File: src/rtl/z_run_monitor.sv
// z_run_monitor: statistics collector for a four-in-a-row sequence detector.
// It watches the detector's terminal-state flags z0 (run of 0s) and z1 (run of 1s).
// For each polarity it counts run starts, and it tracks the current and longest run
// lengths. It also keeps a sticky error for the illegal z0&z1 combination.
// Optional build macro Z_RUN_HEX_EN adds registered seven-segment outputs HEX0/HEX1.
// These show the low nibble of each run counter.
module z_run_monitor #(
   parameter int CW = 8,
   parameter int LW = 8
) (
   input  logic          Clk,
   input  logic          Resetn,
   input  logic          z0,
   input  logic          z1,
   input  logic          clr,
   output logic [CW-1:0] run_count0,
   output logic [CW-1:0] run_count1,
   output logic [LW-1:0] max_len,
   output logic [LW-1:0] cur_len,
   output logic          in_run,
   output logic          run_done,
   output logic          err
`ifdef Z_RUN_HEX_EN
   ,
   output logic [6:0]    HEX0,
   output logic [6:0]    HEX1
`endif
);

   typedef enum logic [1:0] {
      IDLE = 2'b00,
      RUN0 = 2'b01,
      RUN1 = 2'b10
   } state_t;

   localparam logic [CW-1:0] CNT_MAX  = {CW{1'b1}};
   localparam logic [CW-1:0] CNT_ONE  = {{(CW-1){1'b0}}, 1'b1};
   localparam logic [CW-1:0] CNT_ZERO = {CW{1'b0}};
   localparam logic [LW-1:0] LEN_MAX  = {LW{1'b1}};
   localparam logic [LW-1:0] LEN_ONE  = {{(LW-1){1'b0}}, 1'b1};
   localparam logic [LW-1:0] LEN_ZERO = {LW{1'b0}};

   state_t        state_r;
   state_t        state_s;

   // A flag counts only when it is high alone.
   // Both flags high together behave like no flag at all.
   logic          flag0_s;
   logic          flag1_s;
   logic          both_s;

   logic          start0_s;
   logic          start1_s;
   logic          ending_s;

   logic [CW-1:0] run_count0_s;
   logic [CW-1:0] run_count1_s;
   logic [LW-1:0] max_len_s;
   logic [LW-1:0] cur_len_s;
   logic          in_run_s;
   logic          run_done_s;
   logic          err_s;

   assign flag0_s = z0 & ~z1;
   assign flag1_s = z1 & ~z0;
   assign both_s  = z0 & z1;

   // State register; an async reset discards any run in progress.
   always_ff @(posedge Clk or negedge Resetn) begin
      if (!Resetn) begin
         state_r <= IDLE;
      end else begin
         state_r <= state_s;
      end
   end

   // Next state: the clean flag alone picks the state.
   // This lets a run of one polarity hand over directly to the other.
   always_comb begin
      state_s = IDLE;
      if (clr) begin
         state_s = IDLE;
      end else begin
         case (state_r)
            IDLE, RUN0, RUN1: begin
               if (flag0_s) begin
                  state_s = RUN0;
               end else if (flag1_s) begin
                  state_s = RUN1;
               end else begin
                  state_s = IDLE;
               end
            end
            default: state_s = IDLE;
         endcase
      end
   end

   // Output next-values derived from the current and next state (clr wins over everything).
   always_comb begin
      start0_s     = (state_s == RUN0) && (state_r != RUN0);
      start1_s     = (state_s == RUN1) && (state_r != RUN1);
      ending_s     = (state_r != IDLE) && (state_s != state_r);
      run_count0_s = run_count0;
      run_count1_s = run_count1;
      max_len_s    = max_len;
      cur_len_s    = cur_len;
      in_run_s     = (state_s != IDLE);
      run_done_s   = 1'b0;
      err_s        = err;
      if (clr) begin
         run_count0_s = CNT_ZERO;
         run_count1_s = CNT_ZERO;
         max_len_s    = LEN_ZERO;
         cur_len_s    = LEN_ZERO;
         in_run_s     = 1'b0;
         run_done_s   = 1'b0;
         err_s        = 1'b0;
      end else begin
         if (start0_s && (run_count0 != CNT_MAX)) begin
            run_count0_s = run_count0 + CNT_ONE;
         end else begin
            run_count0_s = run_count0;
         end
         if (start1_s && (run_count1 != CNT_MAX)) begin
            run_count1_s = run_count1 + CNT_ONE;
         end else begin
            run_count1_s = run_count1;
         end
         // cur_len already holds the finished run's (possibly saturated) length here
         if (ending_s && (cur_len > max_len)) begin
            max_len_s = cur_len;
         end else begin
            max_len_s = max_len;
         end
         if (state_s == IDLE) begin
            cur_len_s = LEN_ZERO;
         end else if (state_s != state_r) begin
            cur_len_s = LEN_ONE;
         end else if (cur_len != LEN_MAX) begin
            cur_len_s = cur_len + LEN_ONE;
         end else begin
            cur_len_s = cur_len;
         end
         run_done_s = ending_s;
         if (both_s) begin
            err_s = 1'b1;
         end else begin
            err_s = err;
         end
      end
   end

   // Registered statistics outputs.
   always_ff @(posedge Clk or negedge Resetn) begin
      if (!Resetn) begin
         run_count0 <= CNT_ZERO;
         run_count1 <= CNT_ZERO;
         max_len    <= LEN_ZERO;
         cur_len    <= LEN_ZERO;
         in_run     <= 1'b0;
         run_done   <= 1'b0;
         err        <= 1'b0;
      end else begin
         run_count0 <= run_count0_s;
         run_count1 <= run_count1_s;
         max_len    <= max_len_s;
         cur_len    <= cur_len_s;
         in_run     <= in_run_s;
         run_done   <= run_done_s;
         err        <= err_s;
      end
   end

`ifdef Z_RUN_HEX_EN
   // Active-low seven-segment glyph for one hex digit, bit order g..a.
   function automatic logic [6:0] seg7(input logic [3:0] d);
      logic [6:0] s;
      case (d)
         4'h0:    s = 7'h40;
         4'h1:    s = 7'h79;
         4'h2:    s = 7'h24;
         4'h3:    s = 7'h30;
         4'h4:    s = 7'h19;
         4'h5:    s = 7'h12;
         4'h6:    s = 7'h02;
         4'h7:    s = 7'h78;
         4'h8:    s = 7'h00;
         4'h9:    s = 7'h10;
         4'hA:    s = 7'h08;
         4'hB:    s = 7'h03;
         4'hC:    s = 7'h46;
         4'hD:    s = 7'h21;
         4'hE:    s = 7'h06;
         4'hF:    s = 7'h0E;
         default: s = 7'h7F;
      endcase
      return s;
   endfunction

   // Display registers follow the counter registers one cycle behind; blank during reset.
   always_ff @(posedge Clk or negedge Resetn) begin
      if (!Resetn) begin
         HEX0 <= 7'h7F;
         HEX1 <= 7'h7F;
      end else begin
         HEX0 <= seg7(run_count0[3:0]);
         HEX1 <= seg7(run_count1[3:0]);
      end
   end
`else
   // No display outputs in this build.
`endif

endmodule

File: config.mk
export PLATFORM = asap7
export DESIGN_NAME = z_run_monitor
export DESIGN_NICKNAME = d
export VERILOG_FILES = /design/src/rtl/z_run_monitor.sv
export SDC_FILE = /design/constraint.sdc
export NUM_CORES = 1
export LEC_CHECK = 0
export ABC_AREA = 1
export BUFFER_PORTS_ARGS = -buffer_cell BUFx4_ASAP7_75t_R
export CORE_AREA = 1 1 10.6 10.8
export CORNER = TC
export DETAILED_ROUTE_END_ITERATION = 12
export DIE_AREA = 0 0 11.6 11.8
export HOLD_SLACK_MARGIN = 6.0
export PLACE_DENSITY = 0.65
export SYNTH_ARGS = -nofsm -noshare
export SYNTH_HDL_FRONTEND = slang
export SYNTH_SLANG_ARGS = --single-unit
File: constraint.sdc
# times in ps, capacitances in fF
create_clock -name Clk -period 735 [get_ports Clk]
set_input_delay 36.75 -clock Clk [delete_from_list [all_inputs] [get_ports Clk]]
set_output_delay 36.75 -clock Clk [all_outputs]
set_load 0.5 [all_outputs]
Yosys cells after proc, flatten, opt, wreduce, memory -nomap -nowiden:

Cells that the tools add are included.
Widths: inputs -> output; s select.

* $add $sub $neg: 3
* magnitude comparators: 1
* equality and inequality tests: 10
* muxes and demuxes: 18
* bitwise gates (word level): 5
* reduce and logical (&&, ||, !) cells: 16

Operator list (count)
* $mux 8: 10
* $add 8x1->8 const B: 3
* $ne 8x8->1 const B: 3
* $reduce_bool 2->1: 6
* $gt 8x8->1: 1
* $mux 2: 4
* $logic_and 1x1->1: 6
* $eq 2x1->1 const B: 2
* $eq 2x2->1 const B: 2
* $logic_not 2->1: 2
* $mux 1: 4
* $reduce_bool 4->1: 1
* $and 1x1->1: 3
* $reduce_or 3->1: 1
* $ne 2x1->1 const B: 1
* $ne 2x2->1: 1
* $ne 2x2->1 const B: 1
* $not 1->1: 2

* flip-flop bits (word level): 37

Logic depth before layout (Yosys ltp):

* depth in word-level cells: 11
* mapped depth: 10
* depth with buffers taken out: 9

Worst setup path after synthesis:

No wires, ideal clock.

* path kind: register to register
* start: register run_count0[0]
* end: register run_count0[6]
* setup time: 24.6 ps
* arrival: 255.5 ps
* setup slack: 454.9 ps
* cell stages (with the launch flop): 10
* path buffers: 0
* clock period less this slack: 280.1 ps
* path through: DFFASRHQNx1 NOR2x2 NAND2x2 NOR2x2 AND3x4 NAND2x2 OAI21x1 INVx4 NAND2x1 AOI21x1

* word-level cells in the longest chain between the ends: 3
* elaborated cells between the ends (all ways): 6
* classes of those cells: add/sub (1); eq/ne (1); mux (2); reduce/logical (2)

Ends and longest elaborated chain
* start: declaration: RTL line 16 `output logic [CW-1:0] run_count0,`
* start signal: assignment: RTL line 165 `run_count0 <= run_count0_s;`
* $add 8x1->8 / $ne 8x8->1 (equally long branches): RTL line 121, 120
* $mux 8 / $logic_and 1x1->1 (equally long branches): RTL line 120 `if (start0_s && (run_count0 != CNT_MAX)) begin`
* $mux 8 / $reduce_bool 2->1 (equally long branches)

Parallel ways exist; a longest one is shown, timed or not. The select of a mux whose other input is x is not followed.
A chain may end at the register's enable or synchronous reset.

Worst setup path after layout:

* start: register cur_len[1]
* end: register cur_len[4]

* word-level cells in the longest chain between the ends: 5
* elaborated cells between the ends (all ways): 7
* classes of those cells: add/sub (1); eq/ne (1); mux (4); reduce/logical (1)

Ends and longest elaborated chain
* start: declaration: RTL line 19 `output logic [LW-1:0] cur_len,`
* start signal: assignment: RTL line 168 `cur_len <= cur_len_s;`
* $add 8x1->8: RTL line 141 `cur_len_s = cur_len + LEN_ONE;`
* $mux 8: RTL line 140 `end else if (cur_len != LEN_MAX) begin`
* $mux 8: RTL line 138 `end else if (state_s != state_r) begin`
* $mux 8: RTL line 136 `if (state_s == IDLE) begin`
* $mux 8: RTL line 111 `if (clr) begin`

Parallel ways exist; a longest one is shown, timed or not. The select of a mux whose other input is x is not followed.

==> out/metrics.yaml <==
routing:
  drt_wl_total_um: 669
  drtAntennaViolNets: 0
  viasPerCell: 5.68
  firstDrtPassIters: 2
  drt_iter0_drc: 38
  routedWlPerCell_um: 1.48
  drc_errors: 0
  via_count: 2571
sta:
  tns_ps: 0
  period_minus_slack_ps: 318
  setup_viol: 0
  drv_slew: 0
  hold_viol: 0
  max_slew.worst_pin.slew_ps: 134
  fmax_mhz: 3140
  finalCritPeriodShare: 0.433
  rsz0062_at_grt: "no"
  relSlewSlack: 0.581
  fin_skew_ps: 4.30
power:
  max-vdd-ir-drop_v: 0.000624
  switching_power_mw: 0.0335
  pwr-share-comb: 0.215
  clockPowerShare: 0.371
  power_frac_seq: 0.413
  cell_internal_pwr_mw: 0.0533
  total_power_mw: 0.0868
  switching_share: 0.386
  power.density_cell_area_nw_per_um2: 1820
  p_leak_nw: 39.4
outcome:
  status: "finished clean"
cells_and_area:
  syn_to_final_growth_pct: 18.0
  fin_util: 0.513
  final_cell_mix: "44 x INVx1, 41 x NAND2x1, 41 x NOR2x1"
  drive_gt1_frac: 0.283
  fin_nets: 387
  n_antenna_cell: 0
  final_common_cell: "INVx1"
place:
  dp_hpwl_um: 525
  portBuffers: 39
  gp_congestion: 0.531
setup_path:
  r2r_setup_slack_ps: 417
  critPathKind: "reg -> reg"
  endpoint_kind: "register"
  critPathLaunchType: "register"
  reg2reg_depth: 8
  r2r-start: "cur_len[1]"
  cp.required_ps: 785
  timing.rr.end: "cur_len[4]"
  cp.arrival_ps: 368
  worstPathMaxFanout: 8
cts:
  cts_setup_buffers: 0
  clockBufferDepth: 2
  cts-root-buf: "BUFx2"
  cts_num_sinks: 37
  cts_tree: "done"
  cts-htree-levels: 2
  clk_latency_ps: 52
  numCtsBuffers: 5
  cts.clk_slew.worst_paths_ps: 34
grt:
  grt_pass1_wl_mm: 1.15
  grt_pass1_vias: 2507
  grt_overflow: 0
  grt_max_degree: 38
  track_usage: 0.0644
min_path:
  hold_class: "in -> async"
die:
  dieArea_um2: 137
  io_pins: 40
  die_w_um: 11.6
  start_util: 0.435
  rows: 36
  coreArea_um2: 92.9
  die_h_um: 11.8
yosys:
  ys.warnings.count: 1
  synth_compound_area_frac: 0.195
  synth.avg_cell_area_um2: 0.130
  synth.distinct_cells: 27
  synth-adder-area-share: 0
  synth_comb_area_leader: "simple AND/OR/NAND/NOR gates"
  synth_seq_cells: 37
  syn_inst: 310
  synth.cell_area_um2: 40.4
  synthSimpleGateAreaFrac: 0.291
  ys_seq_area_frac: 0.347
  synthXorXnorAreaFrac: 0.0639
flow_run:
  drv_cap: 0
[worst max path at each step]
stage                              from            end  depth (start not counted)
after floorplan           run_count0[0]  run_count0[6]                          9
after global placement              clr     max_len[7]                          9
after detailed placement            clr     max_len[4]                          9
after CTS                    cur_len[1]     cur_len[4]                          8
after global routing         cur_len[1]     cur_len[4]                          8
final                        cur_len[1]     cur_len[4]                          8
[kinds of logic after synthesis]
group,after synthesis
AO/OA/AOI/OAI,69
XOR/XNOR,16
buffers and inverters,74
flip-flops,37
AND/OR/NAND/NOR,113
other,1
[power groups by stage]
| stage | Sequential, mW | Clock [mW] | Combinational, mW |
|---|---|---|---|
| 2_1_floorplan | 0.0366 | 0 | 0.0149 |
| 3_3_place_gp | 0.0371 | 0 | 0.0187 |
| 3_5_place_dp | 0.0372 | 0 | 0.0188 |
| 4_1_cts | 0.0359 | 0.0332 | 0.0189 |
| 5_1_grt | 0.0359 | 0.0345 | 0.0199 |
| 6_report | 0.0359 | 0.0323 | 0.0187 |
[cells in the mapped netlist, drive strengths merged]
cell	number	area share
NAND2	46	0.11
AO21	2	0.0043
XNOR2	4	0.016
NOR2	47	0.11
AOI21	30	0.087
XOR2	12	0.048
TIEHI	1	0.0011
NAND3	6	0.027
DFFASRHQN	37	0.35
AND4	1	0.0025
OAI21	30	0.087
AND3	3	0.012
INV	63	0.076
BUF	11	0.025
AND2	6	0.013
NOR3	4	0.019
OA21	7	0.018
[worst max-delay path, cell delays in order (launching register included)]
cell         delay [ps]
DFFASRHQNx1          99
NOR2x1               35
NAND2x1              25
NOR2x1               22
NAND2x1              25
NOR2x1               20
NAND2x1              24
NOR2x1               31
OA21x2               34
[state kept, by name, indices dropped and copies added (netlist names)]
| name | flops |
|---|---|
| err | 1 |
| cur_len | 8 |
| run_count1 | 8 |
| state_r | 2 |
| run_count0 | 8 |
| max_len | 8 |
| run_done | 1 |
| in_run | 1 |
[routing by layer]
| layer | wire length [um] | track usage | vias up |
|---|---|---|---|
| M7 | 0 | 0 | - |
| M6 | 0 | 0 | 0 |
| M5 | 30 | 0.0224 | 0 |
| M4 | 39 | 0.0192 | 28 |
| M3 | 327 | 0.130 | 83 |
| M2 | 272 | 0.144 | 1420 |
| M1 | - | - | 1040 |
[per-stage QoR]
step | hold WS, ps | instances | worst slack, ps | cell area, um^2
5_1_grt | 8.75 | 453 | 402 | 47.7
2_1_floorplan | 15.6 | 346 | 455 | 42.0
6_report | 8.44 | 453 | 417 | 47.7
4_1_cts | 8.87 | 453 | 415 | 47.7
3_5_place_dp | 58.6 | 446 | 409 | 47.0
3_3_place_gp | 57.5 | 446 | 415 | 47.0
[final cells by class]
cell class / count / area [um^2]
inverter: 63 / 3.09
timing repair buffer: 40 / 4.05
tie: 37 / 1.62
multi-input combinational: 198 / 22.2
fill: 545 / 45.2
tap: 72 / 2.10
sequential: 37 / 14.0
clock buffer: 6 / 0.569
[what timing repair did]
item,in CTS,in global routing
hold endpoints to repair,37,0
hold buffers,1,0
gates resized for setup,0,0
setup endpoints to repair,0,0
(Power assumes the default switching activity.)
